`src/rtl/wptr_full_pkg.sv`:
```
// Shared dual-clock FIFO definitions: default geometry and Gray-code helpers
// used by both the write-pointer/full and read-pointer/empty blocks.
package wptr_full_pkg;

  localparam int unsigned DSIZE_DEF       = 8;
  localparam int unsigned ASIZE_DEF       = 4;
  localparam int unsigned DEPTH_DEF       = 1 << ASIZE_DEF;
  localparam int unsigned AFULL_LEVEL_DEF = 12;

  function automatic logic [31:0] bin2gray(input logic [31:0] b);
    return b ^ (b >> 1);
  endfunction

  function automatic logic [31:0] gray2bin(input logic [31:0] g);
    logic [31:0] b;
    b[31] = g[31];
    for (int i = 30; i >= 0; i--) begin
      b[i] = b[i+1] ^ g[i];
    end
    return b;
  endfunction

  // Pointer value the write side reaches when it is one full lap ahead of g.
  function automatic logic [31:0] full_cmp(input logic [31:0] g, input int unsigned asize);
    return g ^ (32'h3 << (asize - 1));
  endfunction

endpackage

```
`src/rtl/wptr_full_gray2bin.sv`:
```
// Combinational Gray-to-binary converter (XOR prefix from the MSB down).
module gray2bin #(
  parameter int unsigned W = 5
) (
  input  logic [W-1:0] gray_i,
  output logic [W-1:0] bin_o
);

  always_comb begin
    bin_o      = '0;
    bin_o[W-1] = gray_i[W-1];
    for (int i = int'(W) - 2; i >= 0; i--) begin
      bin_o[i] = bin_o[i+1] ^ gray_i[i];
    end
  end

endmodule

```
`src/rtl/wptr_full.sv`:
```
// Write-side pointer, full, almost-full, level and sticky-overflow logic of the
// dual-clock FIFO. Only wr_ptr (registered Gray) crosses into the read domain.
module wptr_full
  import wptr_full_pkg::bin2gray;
  import wptr_full_pkg::full_cmp;
  import wptr_full_pkg::DSIZE_DEF;
  import wptr_full_pkg::ASIZE_DEF;
  import wptr_full_pkg::AFULL_LEVEL_DEF;
#(
  parameter int unsigned DSIZE       = DSIZE_DEF,
  parameter int unsigned ASIZE       = ASIZE_DEF,
  parameter int unsigned AFULL_LEVEL = AFULL_LEVEL_DEF
) (
  input  logic             wr_clk,
  input  logic             wr_rst_n,
  input  logic             wr_inc,
  input  logic [ASIZE:0]   r2w_ptr,
  input  logic             wr_ovf_clr,
  output logic [ASIZE:0]   wr_ptr,
  output logic [ASIZE-1:0] wr_addr,
  output logic             wr_mem_en,
  output logic             wr_full,
  output logic             wr_almost_full,
  output logic [ASIZE:0]   wr_level,
  output logic             wr_overflow
);

  localparam int unsigned PW    = ASIZE + 1;
  localparam int unsigned DEPTH = 1 << ASIZE;

  if (DSIZE < 1 || AFULL_LEVEL < 1 || AFULL_LEVEL > DEPTH) begin : g_param_check
    $error("wptr_full: illegal DSIZE/AFULL_LEVEL for this ASIZE");
  end

  logic [ASIZE:0] wbin_q, wbin_d;
  logic [ASIZE:0] wr_ptr_q, wr_ptr_d;
  logic [ASIZE:0] wr_level_q, wr_level_d;
  logic           wr_full_q, wr_full_d;
  logic           wr_almost_full_q, wr_almost_full_d;
  logic           wr_overflow_q, wr_overflow_d;
  logic [ASIZE:0] rbin_s;

  gray2bin #(.W(PW)) u_r2w_g2b (
    .gray_i (r2w_ptr),
    .bin_o  (rbin_s)
  );

  // A write is accepted only while not full; a refused write is what flags overflow.
  assign wr_mem_en = wr_inc & ~wr_full_q;

  always_comb begin
    wbin_d           = wbin_q + PW'(wr_mem_en);
    wr_ptr_d         = PW'(bin2gray(32'(wbin_d)));
    wr_full_d        = (wr_ptr_d == PW'(full_cmp(32'(r2w_ptr), ASIZE)));
    wr_level_d       = wbin_d - rbin_s;
    wr_almost_full_d = (32'(wr_level_d) >= AFULL_LEVEL);
    wr_overflow_d    = (wr_inc & wr_full_q) | (wr_overflow_q & ~wr_ovf_clr);
  end

  always_ff @(posedge wr_clk) begin
    if (!wr_rst_n) begin
      wbin_q           <= '0;
      wr_ptr_q         <= '0;
      wr_full_q        <= 1'b0;
      wr_almost_full_q <= 1'b0;
      wr_level_q       <= '0;
      wr_overflow_q    <= 1'b0;
    end else begin
      wbin_q           <= wbin_d;
      wr_ptr_q         <= wr_ptr_d;
      wr_full_q        <= wr_full_d;
      wr_almost_full_q <= wr_almost_full_d;
      wr_level_q       <= wr_level_d;
      wr_overflow_q    <= wr_overflow_d;
    end
  end

  assign wr_ptr         = wr_ptr_q;
  assign wr_addr        = wbin_q[ASIZE-1:0];
  assign wr_full        = wr_full_q;
  assign wr_almost_full = wr_almost_full_q;
  assign wr_level       = wr_level_q;
  assign wr_overflow    = wr_overflow_q;

endmodule

```
`config.mk`:
```
export PLATFORM = ihp-sg13g2
export DESIGN_NAME = wptr_full
export DESIGN_NICKNAME = d
export VERILOG_FILES = /design/src/rtl/wptr_full_pkg.sv /design/src/rtl/wptr_full_gray2bin.sv /design/src/rtl/wptr_full.sv
export SDC_FILE = /design/constraint.sdc
export NUM_CORES = 1
export LEC_CHECK = 0
export ABC_AREA = 1
export ABC_CLOCK_PERIOD_IN_PS = 1220
export BUFFER_PORTS_ARGS = -buffer_cell sg13g2_buf_2
export CAP_MARGIN = 20
export CORE_UTILIZATION = 35
export CTS_BUF_LIST = sg13g2_buf_8
export DETAILED_ROUTE_END_ITERATION = 16
export GPL_TIMING_DRIVEN = 0
export HOLD_SLACK_MARGIN = 0.02
export PLACE_DENSITY_LB_ADDON = 0.25
export SETUP_SLACK_MARGIN = 0.1
export SLEW_MARGIN = 5
export SYNTH_ARGS = -nofsm -noshare
export SYNTH_HDL_FRONTEND = slang
export SYNTH_SLANG_ARGS = --single-unit
```
`constraint.sdc`:
```
create_clock -name wr_clk -period 1.22 [get_ports wr_clk]
set_input_delay 0.122 -clock wr_clk [delete_from_list [all_inputs] [get_ports wr_clk]]
set_output_delay 0.122 -clock wr_clk [all_outputs]
set_load 0.02 [all_outputs]
```
==> qor.txt, run 1 <==
min cycle time layout = 1351 ps
dominant cell by count in the synthesized netlist = nand2_1
Post-CTS Hold Fix Bufs = 0
worst-path cell chain = nor2b_2, buf_1, buf_1, buf_1, buf_1, buf_1, buf_1, buf_1, buf_1, buf_1, buf_1, buf_1, buf_2
Syn Area/Cell = 15.04 µm²
synthesized cell area = 0.001729 mm²
Cells after Synth = 115
io pins = 27
Critical Path RT = 1100 ps
clock-pin slew on the worst setup and hold paths = 30 ps
First-pass DRT Iterations = 4
largest net degree at the start of global routing = 9
worst reg2reg setup slack = -90 ps
Skew-Pair Late Insertion Delay = 140 ps
final setup margin = -131.3 ps
DP HPWL = 2.514 mm
pins over their fanout limit = 0
Net Sw Frac = 21.43%
# Max-Cap Violations = 0
critical path type = register to primary output
failing checks = negative setup slack
combinational cell fraction of total power = 19.2%
Critical Path Start Type = register
NumNets Final = 209
most frequent CP cell = buf_1
dominant cell type by area after synthesis = dfrbpq_1
PD cells = 642.6 mW/mm²
Tap Count = 0
Final Skew = 1.013 ps
gp weighted congestion = 0.4608
Max Slew Vio Count = 0
Remaining DRCs = 0
drt wl/cell = 17.21 µm
DIE AREA = 0.01108 mm²
Max Buffers Root-to-Sink = 2
top-area cell type share of the netlist area = 48.16%
post-route ant nets = 0
vias in the first global route = 884
Hold Path Class = primary input to register
Max VDD drop = 3.993 mV
PortBufs = 26
crit path from = wr_full$_SDFF_PN0_
row count = 18
CTS tree = done
Pwr Total = 1.618 mW
# setup viols final = 6
worst-path fanout max = 3
final hold vios = 0
RSZ-0062 raised after global routing = yes
Worst-Margin Slew = 165.2 ps
core area = 0.004736 mm²
worst path bufs/invs = 12
critical path endpoint category = primary output
initial drt markers = 51
Routed WL = 3.460 mm
initial antenna violation count = 0
status = complete, but fails checks
Reg power frac = 51.6%
clock sinks = 17
FF-to-FF Start = wr_full$_SDFF_PN0_
Synth-to-Final Area Change = 45.65%
LEAKAGE = 149.7 nW
fraction of the yosys area taken by sequential cells = 48.16%
fraction of the cycle the final worst path needs = 110.8%
count of unique library cells instantiated by Yosys = 22
cts bufs inserted = 5
CTS root buf = buf_8
slowest CP cell = dfrbpq_2
Slew headroom = 93.41%
Stages on worst setup path = 13
number of cells on the worst reg-to-reg path = 13
Reg-to-Reg End = wr_level[3]$_SDFF_PN0_
crit path to = wr_mem_en
Vias/cell = 4.592
Worst Path Arrival = 1230 ps
Post-synth top cells = nand2_1, dfrbpq_1, inv_1
Top Family by Delay on Critical Path = buffers and inverters
delay of the slowest critical-path stage = 180 ps
Die W = 105.3 µm
YS warnings = 1
Initial Util = 36.51%
diode count = 0
grt ovf = 0
#FFs+latches synth = 17
internal power = 1.271 mW
Psw = 346.8 µW
Hold Crit Start = wr_rst_n
height of the die = 105.3 µm
clock share of power = 29.2%
final core utilization = 53.18%
routed via count = 923
Synth area leaders = dfrbpq_1, xnor2_1, nand2_1
Max Freq = 740.0 MHz
total track usage = 4.626%
share of post-route cells with drive strength above 1 = 29.85%
first-pass GRT wire length = 5.407 mm
prevailing post-synth register cell = dfrbpq_1
H-Tree Depth = 2
## cells by family after synthesis
group / count (synthesis) / share of synthesized area [%]
simple gates: 56 / 28.02
compound gates: 6 / 3.461
buf+inv: 19 / 6.506
other cells: 1 / 0.4197
flops: 17 / 48.16
xor+xnor: 16 / 13.43
## layer usage
| layer | vias up | GRT usage (%) | routed length [µm] |
|---|---|---|---|
| Metal3 | 22 | 6.485 | 1220 |
| Metal2 | 381 | 12.84 | 2121 |
| Metal1 | 520 | - | - |
| Metal5 | - | 0 | 0 |
| Metal4 | 0 | 0 | 118 |
## how the worst min path moves through the flow
| stage | depth (start not counted) | slack [ps] | end |
|---|---|---|---|
| 2_1_floorplan | 2 | 210 | wr_level[1]$_SDFF_PN0_ |
| 6_report | 2 | 170 | wr_level[2]$_SDFF_PN0_ |
| 3_5_place_dp | 2 | 320 | wr_overflow$_SDFF_PN0_ |
| 4_1_cts | 2 | 170 | wr_level[2]$_SDFF_PN0_ |
| 3_3_place_gp | 2 | 300 | wr_overflow$_SDFF_PN0_ |
| 5_1_grt | 2 | 180 | wr_level[2]$_SDFF_PN0_ |
## flip-flops by register name (all words and copies together), names as in the netlist
signal and cells:
wbin_q 5, wr_almost_full 1, wr_full 1, wr_level 5, wr_overflow 1, wr_ptr 4
## power groups by stage
stage	clock network (mW)	registers [mW]	logic, mW
2_1_floorplan	0	0.872	0.145
3_5_place_dp	0	0.841	0.256
5_1_grt	0.511	0.837	0.345
4_1_cts	0.485	0.835	0.287
3_3_place_gp	0	0.840	0.252
6_report	0.472	0.835	0.311
## per-stage QoR
| step | hold slack, ps | area, µm² | setup TNS [ps] | std cells | setup slack (ps) |
|---|---|---|---|---|---|
| after CTS | 174.3 | 2397 | -122.6 | 187 | -58.53 |
| after floorplan | 209.4 | 1853 | -94.18 | 131 | -41.64 |
| after global routing | 179.6 | 2518 | -1231 | 201 | -220.4 |
| after detailed placement | 320.7 | 2096 | -574.4 | 158 | -165.4 |
| final | 171.7 | 2518 | -480.8 | 201 | -131.3 |
| after global placement | 302.9 | 2088 | -449.6 | 157 | -140.1 |
## timing repair
| action | 4_1_cts | 5_1_grt |
|---|---|---|
| setup buffers | 21 | 14 |
| gates resized for setup | 5 | 5 |
| pin swaps | 18 | 11 |
| setup endpoints to repair | 5 | 7 |
## layout by cell type, fill, tap and decap left out
cell and instances:
buf_2 27, a21o_1 1, nor2b_1 1, xnor2_1 12, buf_1 36, inv_1 15, nand2_2 16, inv_2 5
dfrbpq_1 16, xor2_1 4, nand3_1 8, o21ai_1 1, inv_4 1, a22oi_1 1, nor2_1 8, a21oi_1 2
dfrbpq_2 1, nand4_1 1, nor3_2 1, buf_8 5, nor2_2 2, tiehi 17, a21oi_2 1, and2_1 2
nand2_1 16, nor2b_2 1
## cell type report
type	instances	area, µm²
Inverter	18	112.5
Buffer	1	7.258
Timing Repair Buffer	62	499.0
Clock buffer	5	117.9
Multi-Input combinational cell	78	807.4
Tie cell	17	123.4
Fill cell	288	2217
Sequential cell	17	834.6
Clock inverter	3	16.33
No activity file was read; power rests on OpenSTA's default activity.
==> run 2, diff against run 1 <==
Settings changed: SETUP_SLACK_MARGIN 0.1 to not set, SKIP_CTS_REPAIR_TIMING set to 1.
==> qor.txt, run 2 (synthesis results as in run 1) <==
CTS root buf = buf_8
clock sinks = 17 (unchanged)
Reg-to-Reg End = wr_almost_full$_SDFF_PN0_
Hold Path End = wr_level[3]$_SDFF_PN0_
area of placed instances = 0.002096 mm² (unchanged)
area of the multi-input gates = 803.8 µm² (-0.45%)
RSZ-0062 raised after global routing = yes
# Max-Cap Violations = 0 (unchanged)
setup TNS = -371.9 ps (+108.9 ps)
PD cells = 652.6 mW/mm² (+1.6%)
share of post-route cells with drive strength above 1 = 30.00% (+0.15 points)
first-pass GRT wire length = 4.766 mm (-12%)
critical path type = register to primary output
Initial Util = 36.51% (unchanged)
worst hold stages = 2 (unchanged)
Vias/cell = 4.616 (+0.52%)
total track usage = 4.138% (-0.49 points)
critical path endpoint category = primary output
number of cells on the worst reg-to-reg path = 12 (-1)
# setup viols final = 5 (-1)
FF-to-FF Start = wr_full$_SDFF_PN0_
worst-path cell chain = nor2b_2, buf_1, buf_1, buf_1, buf_1, buf_1, buf_1, buf_1, buf_1, buf_1, buf_1, buf_1, buf_2
Psw = 331.7 µW (-4.3%)
slowest CP cell = dfrbpq_2
diode count = 0 (unchanged)
Hold Path Class = primary input to register
most frequent CP cell = buf_1
Hold Crit Start = wr_rst_n
pins over their fanout limit = 0 (unchanged)
Net Sw Frac = 20.91% (-0.52 points)
Skew-Pair Late Insertion Delay = 140 ps (about the same)
clock-pin slew on the worst setup and hold paths = 30 ps (about the same)
drt wl/cell = 17.82 µm (+3.5%)
Max Freq = 711.7 MHz (-3.8%)
CTS tree = done
PortBufs = 26 (unchanged)
H-Tree Depth = 2 (unchanged)
initial drt markers = 67 (+31%)
Critical Path Start Type = register
Pwr Total = 1.587 mW (-2.0%)
vias in the first global route = 811 (-8.3%)
gp weighted congestion = 0.4621 (+0.28%)
clock share of power = 29.3% (about the same)
Slew headroom = 93.20% (-0.21 points)
wire length on Metal3 = 1.222 mm (+0.16%)
Tap Count = 0 (unchanged)
initial antenna violation count = 0 (unchanged)
combinational cell fraction of total power = 18.0% (-1.2 points)
fraction of the cycle the final worst path needs = 115.2% (+4.4 points)
worst-path fanout max = 3 (unchanged)
LEAKAGE = 154.1 nW (+3.0%)
DP HPWL = 2.434 mm (-3.2%)
io pins = 27 (unchanged)
Metal4 routed WL = 180 µm (+53%)
row count = 18 (unchanged)
wl on Metal2 = 1.984 mm (-6.5%)
Worst Path Arrival = 1280 ps (+50 ps)
final setup margin = -185.1 ps (-53.82 ps)
status = complete, but fails checks
commonest cells after routing, fill and taps aside = buf_1, buf_2, nand2_1, tiehi
post-route ant nets = 0 (unchanged)
core area = 0.004736 mm² (unchanged)
routed via count = 877 (-5.0%)
Remaining DRCs = 0 (unchanged)
height of the die = 105.3 µm (unchanged)
delay of the slowest critical-path stage = 180 ps (about the same)
Routed WL = 3.386 mm (-2.1%)
NumNets Final = 198 (-5.3%)
final hold vios = 0 (unchanged)
Final Skew = 1.988 ps (+0.9755 ps)
Setup WS pre-CTS = -162.1 ps (+3.283 ps)
sequential cell area = 834.6 µm² (unchanged)
worst reg2reg setup slack = -60 ps (+30 ps)
Reg power frac = 52.6% (+1.0 points)
Worst-Margin Slew = 170.5 ps (+5.338 ps)
DIE AREA = 0.01108 mm² (unchanged)
Max Slew Vio Count = 0 (unchanged)
failing checks = negative setup slack
grt ovf = 0 (unchanged)
Fill cells = 296 (+2.8%)
Die W = 105.3 µm (unchanged)
min cycle time layout = 1405 ps (+53.82 ps)
First-pass DRT Iterations = 4 (unchanged)
Max Buffers Root-to-Sink = 2 (unchanged)
Synth-to-Final Area Change = 40.61%
cts bufs inserted = 5 (unchanged)
Critical Path RT = 1100 ps (about the same)
Max VDD drop = 8.560 mV (+110%)
largest net degree at the start of global routing = 9 (unchanged)
internal power = 1.255 mW (-1.3%)
Design Area, Final = 0.002431 mm² (-3.5%)
[run 2: changes by cell type in the layout (fill, tap and decap cells not counted), sizes merged]
cell / before / now
buf: 68 / 57
[run 2: cell type report]
cell class	count	share of cell area (%)
clock buffer	5	4.851
inverter	18	4.552
tie	17	5.075
clock inverter	3	0.6716
buffer	1	0.2985
sequential	17	34.33
timing repair buffer	51	17.16
multi-input combinational	78	33.06
[run 2: metrics by stage]
step / utilization, % / instances / hold WS, ps
after global routing: 51.34 / 190 / 171.6
after floorplan: - / 131 / 209.4
after CTS: 47.09 / 166 / 171.6
after global placement: 44.10 / 157 / 302.0
after detailed placement: 44.25 / 158 / 308.1
final: 51.34 / 190 / 170.4
[run 2: power groups by stage]
stage	clock, mW	sequential, mW	combinational (mW)
floorplan	0	0.872	0.145
global placement	0	0.839	0.253
detailed placement	0	0.841	0.255
CTS	0.478	0.835	0.257
global route	0.503	0.837	0.315
finish	0.466	0.835	0.286
[run 2: worst max path at each step]
stage / end / slack, ps / from / cells past startpoint
after global routing: wr_mem_en / -270 / wr_full$_SDFF_PN0_ / 13
final: wr_mem_en / -190 / wr_full$_SDFF_PN0_ / 13
after floorplan: wr_almost_full$_SDFF_PN0_ / -40 / wr_full$_SDFF_PN0_ / 14
after detailed placement: wr_level[4]$_SDFF_PN0_ / -160 / r2w_ptr[3] / 17
after global placement: wr_almost_full$_SDFF_PN0_ / -140 / r2w_ptr[4] / 17
after CTS: wr_almost_full$_SDFF_PN0_ / -90 / wr_full$_SDFF_PN0_ / 12
[run 2: critical path: cells and delay by family (launching register included)]
family	cells	cell delay, ps
buf+inv	12	880
flops	1	180
simple gates	1	80
[run 2: per-layer routing]
| metal | track usage (%) | part of all wire (%) |
|---|---|---|
| Metal5 | 0 | 0 |
| Metal4 | 0 | 5.3 |
| Metal3 | 5.753 | 36 |
| Metal2 | 11.56 | 59 |
==> run 3, diff against run 2 <==
--- a/constraint.sdc
+++ b/constraint.sdc
@@ -3,2 +3,2 @@
 set_output_delay 0.122 -clock wr_clk [all_outputs]
-set_load 0.02 [all_outputs]
+set_load 0.005 [all_outputs]
==> qor.txt, run 3 (synthesis results as in run 1) <==
min cycle time layout = 1411 ps (+6.145 ps)
row count = 18 (unchanged)
Initial Util = 36.51% (unchanged)
Hold Path Class = primary input to register
commonest non-fill, non-tap cell in the layout = buf_2
RSZ-0062 raised after global routing = yes
Die W = 105.3 µm (unchanged)
clock-pin slew on the worst setup and hold paths = 30 ps (about the same)
DP HPWL = 2.476 mm (+1.7%)
Psw = 305.4 µW (-7.9%)
drt wl/cell = 18.00 µm (+1.0%)
commonest cells after routing, fill and taps aside = buf_2, buf_1, tiehi
delay of the slowest critical-path stage = 180 ps (about the same)
vias in the first global route = 784 (-3.3%)
slowest CP cell = dfrbpq_2
Max Slew Vio Count = 0 (unchanged)
NumNets Final = 197 (-0.51%)
fraction of the cycle the final worst path needs = 115.7% (+0.50 points)
total track usage = 4.158% (+0.019 points)
final core utilization = 51.19% (-0.15 points)
Final Skew = 1.838 ps (-0.1504 ps)
worst-path fanout max = 3 (unchanged)
clock sinks = 17 (unchanged)
Critical Path RT = 1100 ps (about the same)
critical path type = register to primary output
Reg power frac = 53.6% (+1.0 points)
Top Family by Delay on Critical Path = buffers and inverters
Pwr Total = 1.558 mW (-1.8%)
DIE AREA = 0.01108 mm² (unchanged)
most frequent CP cell = buf_1
Net Sw Frac = 19.60% (-1.3 points)
gp weighted congestion = 0.4774 (+3.3%)
diode count = 0 (unchanged)
Max Buffers Root-to-Sink = 2 (unchanged)
failing checks = negative setup slack
final setup margin = -191.3 ps (-6.145 ps)
grt ovf = 0 (unchanged)
critical path endpoint category = primary output
Worst-Margin Slew = 169.3 ps (-1.239 ps)
Critical Path Start Type = register
First-pass DRT Iterations = 5 (+1)
Vias/cell = 4.757 (+3.1%)
clock share of power = 30.0% (+0.7 points)
Max Freq = 708.6 MHz (-0.44%)
Slew headroom = 93.25% (about the same)
# setup viols final = 5 (unchanged)
initial drt markers = 74 (+10%)
Skew-Pair Late Insertion Delay = 140 ps (about the same)
height of the die = 105.3 µm (unchanged)
status = complete, but fails checks
final hold vios = 0 (unchanged)
PortBufs = 26 (unchanged)
internal power = 1.252 mW (-0.19%)
largest net degree at the start of global routing = 9 (unchanged)
worst path bufs/invs = 12 (unchanged)
area of placed instances = 0.002088 mm² (-0.35%)
pins over their fanout limit = 0 (unchanged)
Remaining DRCs = 0 (unchanged)
Setup WS pre-CTS = -194.7 ps (-32.61 ps)
core area = 0.004736 mm² (unchanged)
Tap Count = 0 (unchanged)
io pins = 27 (unchanged)
hold slack final = 183.9 ps (+13.52 ps)
first-pass GRT wire length = 4.708 mm (-1.2%)
PD cells = 642.7 mW/mm² (-1.5%)
worst-path cell chain = nor2b_2, buf_1, buf_1, buf_1, buf_1, buf_1, buf_1, buf_1, buf_1, buf_1, buf_1, buf_1, buf_2
wl on Metal2 = 1.987 mm (+0.15%)
# Max-Cap Violations = 0 (unchanged)
CTS root buf = buf_8
Synth-to-Final Area Change = 40.19%
share of post-route cells with drive strength above 1 = 30.69% (+0.69 points)
Design Area, Final = 0.002424 mm² (-0.30%)
Metal4 routed WL = 167 µm (-7.2%)
Routed WL = 3.402 mm (+0.47%)
combinational cell fraction of total power = 16.4% (-1.6 points)
post-route ant nets = 0 (unchanged)
routed via count = 899 (+2.5%)
wire length on Metal3 = 1.247 mm (+2.0%)
LEAKAGE = 154.9 nW (+0.54%)
cts bufs inserted = 5 (unchanged)
Worst Path Arrival = 1290 ps (about the same)
Max VDD drop = 5.197 mV (-39%)
CTS tree = done
H-Tree Depth = 2 (unchanged)
initial antenna violation count = 0 (unchanged)
run 3: cell types whose count changed in the layout (fill, tap and decap cells not counted), sizes merged:
cell	before	now
buf	57	56
run 3: cell type report:
type / count / area, µm²
plain buffers: 1 / 7.258
clock buffers: 5 / 117.9
clock inverters: 3 / 16.33
fillers: 295 / 2312
inverters: 18 / 110.7
multi-input cells: 78 / 802.0
flip-flops and latches: 17 / 834.6
tie cells: 17 / 123.4
repair buffers: 50 / 411.9
run 3: worst paths after layout:
check | startpoint | to | slack, ps | depth (start not counted)
max | wr_full$_SDFF_PN0_ | wr_mem_en | -190 | 13
min | wr_rst_n | wr_level[3]$_SDFF_PN0_ | 180 | 2
min reg2reg | wr_overflow$_SDFF_PN0_ | wr_overflow$_SDFF_PN0_ | 320 | 2
max reg2reg | wr_full$_SDFF_PN0_ | wr_almost_full$_SDFF_PN0_ | -110 | 12
run 3: metrics by stage:
step	std cells	TNS, ps
3_3_place_gp	157	-498.6
3_5_place_dp	158	-686.9
5_1_grt	189	-1217
4_1_cts	166	-545.5
6_report	189	-531.2
2_1_floorplan	131	0
run 3: power groups by stage:
stage	logic (mW)	registers (mW)	clock network, mW
detailed placement	0.225	0.841	0
finish	0.256	0.835	0.467
global route	0.287	0.838	0.503
CTS	0.226	0.835	0.479
floorplan	0.144	0.843	0
global placement	0.221	0.839	0
run 3: worst register-to-register path, stage delays in order, from the launching register on:
cell and delay, ps:
dfrbpq_2 180, nor2b_2 90, nand2_2 90, xnor2_1 150, inv_2 80, xnor2_1 130, nand2_2 80, nand2_2 50
nand2_2 50, nand2_2 50, xor2_1 130, nand3_1 100, nand2_1 40
run 3: routing by layer:
| layer | vias up | share of wire [%] | global-route usage [%] |
|---|---|---|---|
| Metal3 | 26 | 37 | 5.853 |
| Metal5 | - | 0 | 0 |
| Metal1 | 496 | - | - |
| Metal2 | 377 | 58 | 11.51 |
| Metal4 | 0 | 4.9 | 0 |
